File: src/rtl/shift_unit_arbiter.sv
// ============================================================================
//  Module   : shift_unit_arbiter
//  Brief    : Round-robin arbiter/sequencer sharing one external 4-bit barrel
//             shifter among four requesters, with tagged valid/ready response.
//  Revision : 1.0 - initial release
// ============================================================================
`timescale 1ns/1ps
`default_nettype none

module shift_unit_arbiter #(
  parameter int NREQ  = 4,
  parameter int CNT_W = 16
) (
  input  logic                clk,
  input  logic                rst_n,
  input  logic [NREQ-1:0]     req_valid,
  output logic [NREQ-1:0]     req_ready,
  input  logic [NREQ-1:0]     req_select,
  input  logic [NREQ-1:0]     req_direction,
  input  logic [2*NREQ-1:0]   req_shift,
  input  logic [4*NREQ-1:0]   req_data,
  output logic                sh_select,
  output logic                sh_direction,
  output logic [1:0]          sh_shift_value,
  output logic [3:0]          sh_din,
  input  logic [3:0]          sh_dout,
  output logic                resp_valid,
  input  logic                resp_ready,
  output logic [1:0]          resp_id,
  output logic [3:0]          resp_data,
  output logic [CNT_W-1:0]    op_count
);

  typedef enum logic [1:0] {
    ST_IDLE  = 2'd0,
    ST_ISSUE = 2'd1,
    ST_RESP  = 2'd2
  } state_t;

  state_t           r_state;
  state_t           w_next_state;
  logic [1:0]       r_rr_ptr;
  logic [1:0]       w_winner;
  logic [1:0]       w_idx;
  logic             w_any;
  logic             w_grant;
  logic             w_resp_fire;

  logic             r_sh_select;
  logic             r_sh_direction;
  logic [1:0]       r_sh_shift_value;
  logic [3:0]       r_sh_din;
  logic             r_resp_valid;
  logic [1:0]       r_resp_id;
  logic [3:0]       r_resp_data;
  logic [CNT_W-1:0] r_op_count;

  // Scan from the highest offset down so the lowest offset from rr_ptr wins.
  always_comb begin
    w_any    = 1'b0;
    w_winner = r_rr_ptr;
    w_idx    = r_rr_ptr;
    for (int k = NREQ - 1; k >= 0; k--) begin
      w_idx = r_rr_ptr + 2'(k);
      if (req_valid[w_idx]) begin
        w_any    = 1'b1;
        w_winner = w_idx;
      end
    end
  end

  // rst_n gating keeps req_ready low while reset is held, even with requests pending.
  assign w_grant     = (r_state == ST_IDLE) && w_any && rst_n;
  assign w_resp_fire = (r_state == ST_RESP) && resp_ready;

  always_comb begin
    req_ready = '0;
    if (w_grant) begin
      req_ready = NREQ'(1) << w_winner;
    end
  end

  always_ff @(posedge clk or negedge rst_n) begin
    if (!rst_n) begin
      r_state <= ST_IDLE;
    end else begin
      r_state <= w_next_state;
    end
  end

  always_comb begin
    w_next_state = r_state;
    case (r_state)
      ST_IDLE:  if (w_any) w_next_state = ST_ISSUE;
      ST_ISSUE: w_next_state = ST_RESP;
      ST_RESP:  if (resp_ready) w_next_state = ST_IDLE;
      default:  w_next_state = ST_IDLE;
    endcase
  end

  always_ff @(posedge clk or negedge rst_n) begin
    if (!rst_n) begin
      r_rr_ptr         <= '0;
      r_sh_select      <= 1'b0;
      r_sh_direction   <= 1'b0;
      r_sh_shift_value <= '0;
      r_sh_din         <= '0;
      r_resp_valid     <= 1'b0;
      r_resp_id        <= '0;
      r_resp_data      <= '0;
      r_op_count       <= '0;
    end else begin
      if ((r_state == ST_IDLE) && w_any) begin
        r_sh_select      <= req_select[w_winner];
        r_sh_direction   <= req_direction[w_winner];
        r_sh_shift_value <= req_shift[{w_winner, 1'b0} +: 2];
        r_sh_din         <= req_data[{w_winner, 2'b00} +: 4];
        r_resp_id        <= w_winner;
        r_rr_ptr         <= w_winner + 2'd1;
      end
      if (r_state == ST_ISSUE) begin
        r_resp_data  <= sh_dout;
        r_resp_valid <= 1'b1;
      end
      if (w_resp_fire) begin
        r_resp_valid <= 1'b0;
        r_op_count   <= r_op_count + CNT_W'(1);
      end
    end
  end

  assign sh_select      = r_sh_select;
  assign sh_direction   = r_sh_direction;
  assign sh_shift_value = r_sh_shift_value;
  assign sh_din         = r_sh_din;
  assign resp_valid     = r_resp_valid;
  assign resp_id        = r_resp_id;
  assign resp_data      = r_resp_data;
  assign op_count       = r_op_count;

endmodule

`default_nettype wire
File: config.mk
export PLATFORM = ihp-sg13g2
export DESIGN_NAME = shift_unit_arbiter
export DESIGN_NICKNAME = d
export VERILOG_FILES = /design/src/rtl/shift_unit_arbiter.sv
export SDC_FILE = /design/constraint.sdc
export NUM_CORES = 1
export LEC_CHECK = 0
export BUFFER_PORTS_ARGS = -buffer_cell sg13g2_buf_2
export CAP_MARGIN = 10
export CELL_PAD_IN_SITES_DETAIL_PLACEMENT = 0
export CELL_PAD_IN_SITES_GLOBAL_PLACEMENT = 1
export CORE_UTILIZATION = 28
export CTS_CLUSTER_DIAMETER = 100
export DETAILED_ROUTE_END_ITERATION = 10
export PLACE_DENSITY_LB_ADDON = 0.08
export SYNTH_ARGS = -nofsm -noshare
export SYNTH_HDL_FRONTEND = slang
export SYNTH_SLANG_ARGS = --single-unit
File: constraint.sdc
create_clock -name clk -period 2 [get_ports clk]
set_clock_uncertainty 0.15 [all_clocks]
set_input_delay 0.4 -clock clk [delete_from_list [all_inputs] [get_ports clk]]
set_output_delay 0.4 -clock clk [all_outputs]
set_load 0.05 [all_outputs]
==> run_summary.xml, run 1 <==
<?xml version="1.0" encoding="UTF-8"?>
<metrics>
  <group name="floorplan">
    <metric name="die_h" unit="um">144</metric>
    <metric name="placementRows" unit="">28</metric>
    <metric name="starting_density_of_the_core" unit="%">29.0</metric>
    <metric name="fp.dieArea" unit="mm^2">0.0207</metric>
    <metric name="io-pin-count" unit="">78</metric>
    <metric name="tap_cells" unit="">0</metric>
    <metric name="core_region_area" unit="mm^2">0.0114</metric>
    <metric name="fp.dieW" unit="um">144</metric>
  </group>
  <group name="drt">
    <metric name="drt_drc_violations_left" unit="">0</metric>
    <metric name="route.metal3.wl" unit="mm">3.92</metric>
    <metric name="route.detailed.vias_per_inst" unit="">5.36</metric>
    <metric name="dr_total_vias" unit="">1581</metric>
    <metric name="detailedRoute.firstPassIterationCount" unit="">4</metric>
    <metric name="wl_metal4" unit="um">69</metric>
    <metric name="wirelength_metal2" unit="mm">3.47</metric>
    <metric name="drtAntennaViolNets" unit="">0</metric>
    <metric name="routed_wire_length_per_instance" unit="um">25.3</metric>
    <metric name="drt_iter0_markers" unit="">51</metric>
    <metric name="routed_wl" unit="mm">7.46</metric>
  </group>
  <group name="yosys">
    <metric name="total_number_of_yosys_warnings" unit="">1</metric>
    <metric name="yosys.area.top_type" unit="">sg13g2_dfrbpq_1</metric>
    <metric name="most_used_standard_cells_in_the_synthesized_netlist" unit="">35 x sg13g2_dfrbpq_1, 33 x sg13g2_inv_1, 16 x sg13g2_nand2_1, 14 x sg13g2_nor2_1, 14 x sg13g2_nor3_1</metric>
    <metric name="syn-num-nets" unit="">239</metric>
    <metric name="syn_inst" unit="">196</metric>
    <metric name="yosys_register_bits" unit="">35</metric>
    <metric name="ys.flop_type" unit="">sg13g2_dfrbpq_1</metric>
    <metric name="mappedNetlistArea" unit="mm^2">0.00331</metric>
    <metric name="netlist.area_leader.share" unit="%">51.8</metric>
    <metric name="synth_seq_area_share" unit="%">51.8</metric>
    <metric name="synth_most_common_cell" unit="">sg13g2_dfrbpq_1</metric>
    <metric name="synth_area_leaders" unit="">sg13g2_dfrbpq_1 52%, sg13g2_mux2_1 6.6%, sg13g2_inv_1 5.4%, sg13g2_xnor2_1 5.3%, sg13g2_nor3_1 3.8%</metric>
    <metric name="synth.avg_cell_area" unit="um^2">16.9</metric>
    <metric name="ys_types" unit="">27</metric>
  </group>
  <group name="sta">
    <metric name="drv_slew" unit="">0</metric>
    <metric name="final_report_setup_violation_count" unit="">0</metric>
    <metric name="max_fanout_violation_count" unit="">0</metric>
    <metric name="period_share" unit="%">89.1</metric>
    <metric name="max_clock_freq" unit="MHz">561</metric>
    <metric name="timing.max_slew.rel_slack" unit="%">89.0</metric>
    <metric name="layout_min_cycle_time" unit="ns">1.78</metric>
    <metric name="grt_setup_unrepaired" unit="">no</metric>
    <metric name="tightest_slew" unit="ns">0.276</metric>
    <metric name="hold_violations" unit="">0</metric>
  </group>
  <group name="clock_tree">
    <metric name="cts_hold_repair.buffers" unit="">0</metric>
    <metric name="clock-sinks" unit="">35</metric>
    <metric name="cts.root.buffer_cell" unit="">sg13g2_buf_4</metric>
    <metric name="cts-resized-gates" unit="">0</metric>
    <metric name="clkLatencyLatePin" unit="ns">0.22</metric>
    <metric name="tritoncts.num_buffers" unit="">9</metric>
    <metric name="cts_setup_buffers" unit="">0</metric>
    <metric name="max-clock-path-buffers" unit="">2</metric>
    <metric name="cts_tree" unit="">done</metric>
    <metric name="clkTransAtPathRegs" unit="ns">0.04</metric>
    <metric name="cts-htree-levels" unit="">3</metric>
  </group>
  <group name="placed_design">
    <metric name="place_area" unit="mm^2">0.00405</metric>
    <metric name="gp_congestion" unit="">0.547</metric>
    <metric name="detailed_place_hpwl" unit="mm">5.96</metric>
    <metric name="place.detailed.instances" unit="">281</metric>
    <metric name="io_buffer_count" unit="">77</metric>
  </group>
  <group name="run">
    <metric name="cap_viol_max_count" unit="">0</metric>
  </group>
  <group name="final_layout">
    <metric name="nets" unit="">335</metric>
    <metric name="layout-drive-gt1-share" unit="%">29.8</metric>
    <metric name="layout.cell_area.non_filler" unit="mm^2">0.00421</metric>
    <metric name="num_antenna_cells" unit="">0</metric>
    <metric name="instances_no_fill" unit="">295</metric>
    <metric name="syn_to_final_growth" unit="%">27.1</metric>
  </group>
  <group name="global_routing">
    <metric name="maximum_number_of_pins_on_one_net_before_global_route_repair" unit="">9</metric>
    <metric name="number_of_antenna_violations_at_the_first_check_in_global_routing" unit="">0</metric>
    <metric name="grt_pass1_vias" unit="">1819</metric>
    <metric name="global_route_total_overflow" unit="">0</metric>
    <metric name="wire_length_of_the_first_global_routing_pass" unit="mm">11.4</metric>
    <metric name="groute.usage.overall" unit="%">5.11</metric>
  </group>
  <group name="power_and_ir_drop">
    <metric name="power.density_cell_area" unit="mW/mm^2">655</metric>
    <metric name="vdd_drop_max" unit="mV">4.63</metric>
    <metric name="fin_total_pwr" unit="mW">2.75</metric>
    <metric name="total_leakage_power" unit="nW">465</metric>
  </group>
  <group name="critical_path">
    <metric name="worst_r2r_path_depth" unit="">8</metric>
    <metric name="timing.critical_path.required" unit="ns">1.45</metric>
    <metric name="criticalPathCategory" unit="">primary input to output port</metric>
    <metric name="timing.critical_path.arrival" unit="ns">1.23</metric>
    <metric name="rrSetupSlack" unit="ns">0.47</metric>
    <metric name="setup.worst_path.start_class" unit="">primary input</metric>
    <metric name="worst-path-max-fanout" unit="">7</metric>
    <metric name="worst_setup_path_end_kind" unit="">output port</metric>
  </group>
  <group name="worst_hold_path">
    <metric name="whs_path_depth" unit="">1</metric>
    <metric name="worst_hold_path_type" unit="">register to register</metric>
  </group>
  <group name="outcome">
    <metric name="outcome" unit="">complete, no violations</metric>
  </group>
</metrics>
==> final timing paths <==
path,from,endpoint
worst max-delay path,req_valid[3],req_ready[1]
worst min-delay path,op_count[15]$_DFFE_PN0P_,op_count[15]$_DFFE_PN0P_
worst max register to register,r_rr_ptr[0]$_DFFE_PN0P_,sh_din[3]$_DFFE_PN0P_
worst min register to register,op_count[15]$_DFFE_PN0P_,op_count[15]$_DFFE_PN0P_
max in group asynchronous,rst_n,op_count[3]$_DFFE_PN0P_
min in group asynchronous,rst_n,resp_data[0]$_DFFE_PN0P_
==> sequential cells by signal, indices dropped and copies added (netlist names) <==
name            flops
resp_id             2
r_rr_ptr            2
sh_din              4
sh_direction        1
resp_valid          1
sh_shift_value      2
r_state             2
resp_data           4
sh_select           1
op_count           16
==> report_power, final <==
part           internal [mW]  switching (mW)
logic                  0.370           0.673
clock network          0.172           0.172
registers               1.27          0.0992
total                   1.81           0.945
==> cells in the final DEF (no fill, tap or decap) <==
| cell | n |
|---|---|
| sg13g2_nand2b_1 | 3 |
| sg13g2_buf_4 | 9 |
| sg13g2_nand2_1 | 16 |
| sg13g2_nor4_2 | 1 |
| sg13g2_inv_1 | 38 |
| sg13g2_nor4_1 | 1 |
| sg13g2_nand3b_1 | 1 |
| sg13g2_xnor2_1 | 12 |
| sg13g2_a21oi_1 | 4 |
| sg13g2_and2_1 | 3 |
| sg13g2_mux2_1 | 12 |
| sg13g2_or3_1 | 1 |
| sg13g2_nor2_1 | 14 |
| sg13g2_o21ai_1 | 2 |
| sg13g2_and4_1 | 2 |
| sg13g2_xor2_1 | 5 |
| sg13g2_nand3_1 | 3 |
| sg13g2_nand4_1 | 1 |
| sg13g2_nor3_1 | 14 |
| sg13g2_or2_1 | 2 |
| sg13g2_a221oi_1 | 8 |
| sg13g2_buf_1 | 15 |
| sg13g2_a22oi_1 | 11 |
| sg13g2_a21o_1 | 1 |
| sg13g2_dfrbpq_1 | 35 |
| sg13g2_nor2b_1 | 3 |
| sg13g2_buf_2 | 78 |
==> through the flow <==
step                setup TNS, ns  hold slack, ns  util [%]  setup slack, ns
floorplan                  -0.412           0.137         -           -0.151
global placement                0           0.121      35.4            0.203
detailed placement              0           0.127      35.4            0.192
CTS                             0           0.138      36.8            0.211
global route                    0           0.147      36.8            0.106
finish                          0           0.134      36.8            0.218
==> cell families after synthesis <==
family,count (synthesis),synth area share [%]
AO/OA/AOI/OAI,26,9.14
XOR/XNOR,17,7.46
buffers and inverters,41,7.79
flip-flops,35,51.8
multiplexers,12,6.58
AND/OR/NAND/NOR,65,17.2
==> layer usage <==
| layer | track usage, % | up-vias | part of all wire (%) |
|---|---|---|---|
| Metal4 | 0 | 0 | 0.93 |
| Metal3 | 9.76 | 12 | 53 |
| Metal1 | - | 875 | - |
| Metal5 | 0 | - | 0 |
| Metal2 | 10.7 | 694 | 47 |
==> cell type report <==
cell class	instances	area, um^2
fillers	777	7220
flip-flops and latches	35	1710
multi-input cells	120	1340
repair buffers	93	816
inverters	33	180
clock buffers	9	131
clock inverters	5	27.2
==> critical path, cell delays in order <==
cell	delay (ns)
sg13g2_buf_2	0.08
sg13g2_nor4_1	0.06
sg13g2_or3_1	0.22
sg13g2_inv_1	0.07
sg13g2_nand2_1	0.11
sg13g2_nor3_1	0.12
sg13g2_buf_2	0.18
No activity file was read; power rests on OpenSTA's default activity.
==> run 2: changes to the inputs <==
==> constraint.sdc (replaced) <==
create_clock -name clk -period 2.02 [get_ports clk]
set_clock_uncertainty 0.15 [all_clocks]
set_input_delay 0.404 -clock clk [delete_from_list [all_inputs] [get_ports clk]]
set_output_delay 0.404 -clock clk [all_outputs]
set_load 0.05 [all_outputs]
==> run 2 against run 1 <==
Via count down 0.13%. Clock power about the same. Clock-buffer cell count unchanged. Combinational power about the same. Design area about the same. Setup slack better by 0.011 ns. Total power down 1.1%. Critical path depth unchanged. Cell count unchanged. Non-clock buffer count unchanged. Sequential share of layout area about the same. First-iteration DRC count up 5.9%.
==> run_summary.xml, run 2 (synthesis gave the netlist of run 1 again) <==
<?xml version="1.0" encoding="UTF-8"?>
<metrics>
  <group name="critical_path">
    <metric name="crit_top_cell" unit="">sg13g2_buf_2</metric>
    <metric name="setup.worst_path.start_class" unit="">primary input</metric>
    <metric name="cp_cell_sequence" unit="">buf_2 &gt; nor4_1 &gt; or3_1 &gt; inv_1 &gt; nand2_1 &gt; nor3_1 &gt; buf_2</metric>
    <metric name="critPathTopFamily" unit="">simple AND/OR/NAND/NOR gates</metric>
    <metric name="worst-path-max-fanout" unit="">6</metric>
    <metric name="path_buf_inv" unit="">3</metric>
    <metric name="worst_setup_path_end_kind" unit="">output port</metric>
    <metric name="timing.critical_path.required" unit="ns">1.47</metric>
    <metric name="critical_path.slowest_cell" unit="">sg13g2_buf_2</metric>
    <metric name="critical_path.max_stage_delay" unit="ns">0.18</metric>
    <metric name="timing.critical_path.arrival" unit="ns">1.24</metric>
    <metric name="criticalPathCategory" unit="">primary input to output port</metric>
  </group>
  <group name="clock_tree">
    <metric name="cts_hold_repair.buffers" unit="">0</metric>
    <metric name="cts.root.buffer_cell" unit="">sg13g2_buf_4</metric>
    <metric name="tritoncts.num_buffers" unit="">9</metric>
    <metric name="cts-resized-gates" unit="">0</metric>
    <metric name="cts_tree" unit="">done</metric>
    <metric name="clkTransAtPathRegs" unit="ns">0.04</metric>
    <metric name="cts-htree-levels" unit="">3</metric>
    <metric name="clock-sinks" unit="">35</metric>
    <metric name="clkLatencyLatePin" unit="ns">0.23</metric>
    <metric name="cts_setup_buffers" unit="">0</metric>
    <metric name="max-clock-path-buffers" unit="">2</metric>
  </group>
  <group name="power_and_ir_drop">
    <metric name="vdd_drop_max" unit="mV">7.47</metric>
    <metric name="total_leakage_power" unit="nW">464</metric>
    <metric name="fin_total_pwr" unit="mW">2.72</metric>
    <metric name="power.density_cell_area" unit="mW/mm^2">648</metric>
  </group>
  <group name="final_layout">
    <metric name="nets" unit="">335</metric>
    <metric name="layout.cells.most_common_list" unit="">77 x sg13g2_buf_2, 38 x sg13g2_inv_1, 35 x sg13g2_dfrbpq_1</metric>
    <metric name="instances_no_fill" unit="">295</metric>
    <metric name="num_antenna_cells" unit="">0</metric>
    <metric name="number_of_flip_flops_under_the_largest_register_name" unit="">16</metric>
    <metric name="syn_to_final_growth" unit="%">27.0</metric>
    <metric name="layout.cells.most_common" unit="">sg13g2_buf_2</metric>
    <metric name="fillCellCount" unit="">773</metric>
    <metric name="layout-drive-gt1-share" unit="%">29.5</metric>
  </group>
  <group name="global_routing">
    <metric name="grtUsagemetal4" unit="%">0</metric>
    <metric name="grt.metal2_usage" unit="%">12.0</metric>
    <metric name="number_of_antenna_violations_at_the_first_check_in_global_routing" unit="">0</metric>
    <metric name="maximum_number_of_pins_on_one_net_before_global_route_repair" unit="">9</metric>
    <metric name="top_usage_layer" unit="">Metal2</metric>
    <metric name="wire_length_of_the_first_global_routing_pass" unit="mm">11.6</metric>
    <metric name="grt_pass1_vias" unit="">1807</metric>
    <metric name="groute.usage.overall" unit="%">5.24</metric>
    <metric name="grtUsagemetal3" unit="%">9.26</metric>
    <metric name="global_route_total_overflow" unit="">0</metric>
  </group>
  <group name="floorplan">
    <metric name="tap_cells" unit="">0</metric>
    <metric name="fp.dieArea" unit="mm^2">0.0207</metric>
    <metric name="starting_density_of_the_core" unit="%">29.0</metric>
    <metric name="die_h" unit="um">144</metric>
    <metric name="io-pin-count" unit="">78</metric>
    <metric name="placementRows" unit="">28</metric>
    <metric name="fp.dieW" unit="um">144</metric>
    <metric name="core_region_area" unit="mm^2">0.0114</metric>
  </group>
  <group name="sta">
    <metric name="grt_setup_unrepaired" unit="">no</metric>
    <metric name="hold_slack" unit="ns">0.133</metric>
    <metric name="final_report_setup_violation_count" unit="">0</metric>
    <metric name="timing.max_slew.rel_slack" unit="%">89.3</metric>
    <metric name="layout_min_cycle_time" unit="ns">1.79</metric>
    <metric name="tightest_slew" unit="ns">0.269</metric>
    <metric name="max_clock_freq" unit="MHz">558</metric>
    <metric name="drv_slew" unit="">0</metric>
    <metric name="max_fanout_violation_count" unit="">0</metric>
    <metric name="period_share" unit="%">88.6</metric>
    <metric name="final_worst_slack" unit="ns">0.229</metric>
    <metric name="hold_violations" unit="">0</metric>
  </group>
  <group name="drt">
    <metric name="routed_wl" unit="mm">7.53</metric>
    <metric name="detailedRoute.firstPassIterationCount" unit="">4</metric>
    <metric name="drt_iter0_markers" unit="">54</metric>
    <metric name="route.detailed.vias_per_inst" unit="">5.35</metric>
    <metric name="routed_wire_length_per_instance" unit="um">25.5</metric>
    <metric name="drtAntennaViolNets" unit="">0</metric>
    <metric name="dr_total_vias" unit="">1579</metric>
    <metric name="drt_drc_violations_left" unit="">0</metric>
  </group>
  <group name="placed_design">
    <metric name="gp_congestion" unit="">0.570</metric>
    <metric name="io_buffer_count" unit="">77</metric>
    <metric name="pre_cts_ws" unit="ns">0.165</metric>
    <metric name="place.detailed.instances" unit="">281</metric>
    <metric name="detailed_place_hpwl" unit="mm">6.05</metric>
  </group>
  <group name="outcome">
    <metric name="outcome" unit="">complete, no violations</metric>
  </group>
  <group name="worst_hold_path">
    <metric name="worst_hold_path_type" unit="">register to register</metric>
  </group>
  <group name="run">
    <metric name="cap_viol_max_count" unit="">0</metric>
  </group>
</metrics>
run 2: changes by cell type in the layout (fill, tap and decap cells not counted):
cell          change
sg13g2_buf_2      -1
sg13g2_buf_1      +1
run 2: worst register-to-register path, stage by stage (launching register included):
cell,delay (ns)
sg13g2_dfrbpq_1,0.21
sg13g2_nand2b_1,0.11
sg13g2_a21oi_1,0.10
sg13g2_nor2_1,0.05
sg13g2_nand2_1,0.08
sg13g2_buf_1,0.19
sg13g2_buf_1,0.17
sg13g2_mux2_1,0.19
sg13g2_a221oi_1,0.14
run 2: per-stage QoR:
stage / TNS [ns] / utilization, % / area [um^2]
after floorplan: -0.364 / - / 3310
after detailed placement: 0 / 35.4 / 4050
after CTS: 0 / 36.8 / 4200
final: 0 / 36.8 / 4200
after global routing: 0 / 36.8 / 4200
after global placement: 0 / 35.4 / 4050
run 2: final timing paths:
| kind | slack, ns | endpoint | start | depth (start not counted) |
|---|---|---|---|---|
| worst max-delay path | 0.23 | req_ready[0] | req_valid[3] | 7 |
| worst min-delay path | 0.13 | op_count[15]$_DFFE_PN0P_ | op_count[15]$_DFFE_PN0P_ | 1 |
| worst max register to register | 0.49 | sh_din[2]$_DFFE_PN0P_ | r_rr_ptr[0]$_DFFE_PN0P_ | 8 |
| worst min register to register | 0.13 | op_count[15]$_DFFE_PN0P_ | op_count[15]$_DFFE_PN0P_ | 1 |
| max in group asynchronous | 0.75 | op_count[3]$_DFFE_PN0P_ | rst_n | 4 |
| min in group asynchronous | 0.22 | resp_data[0]$_DFFE_PN0P_ | rst_n | 1 |
run 2: per-layer routing:
layer   routed length, um  part of all wire, %
Metal2               3630                   48
Metal3               3880                   51
Metal4                 22                 0.29
Metal5                  0                    0
run 2: layout make-up:
cell class	count	area, um^2	share of cell area, %
flip-flops and latches	35	1710	40.8
multi-input cells	120	1340	31.8
repair buffers	93	815	19.4
inverters	33	180	4.27
clock buffers	9	131	3.11
clock inverters	5	27.2	0.647
run 2: power by group:
part / switching (mW) / internal [mW]
combinational: 0.664 / 0.365
sequential: 0.0995 / 1.25
clock: 0.171 / 0.171
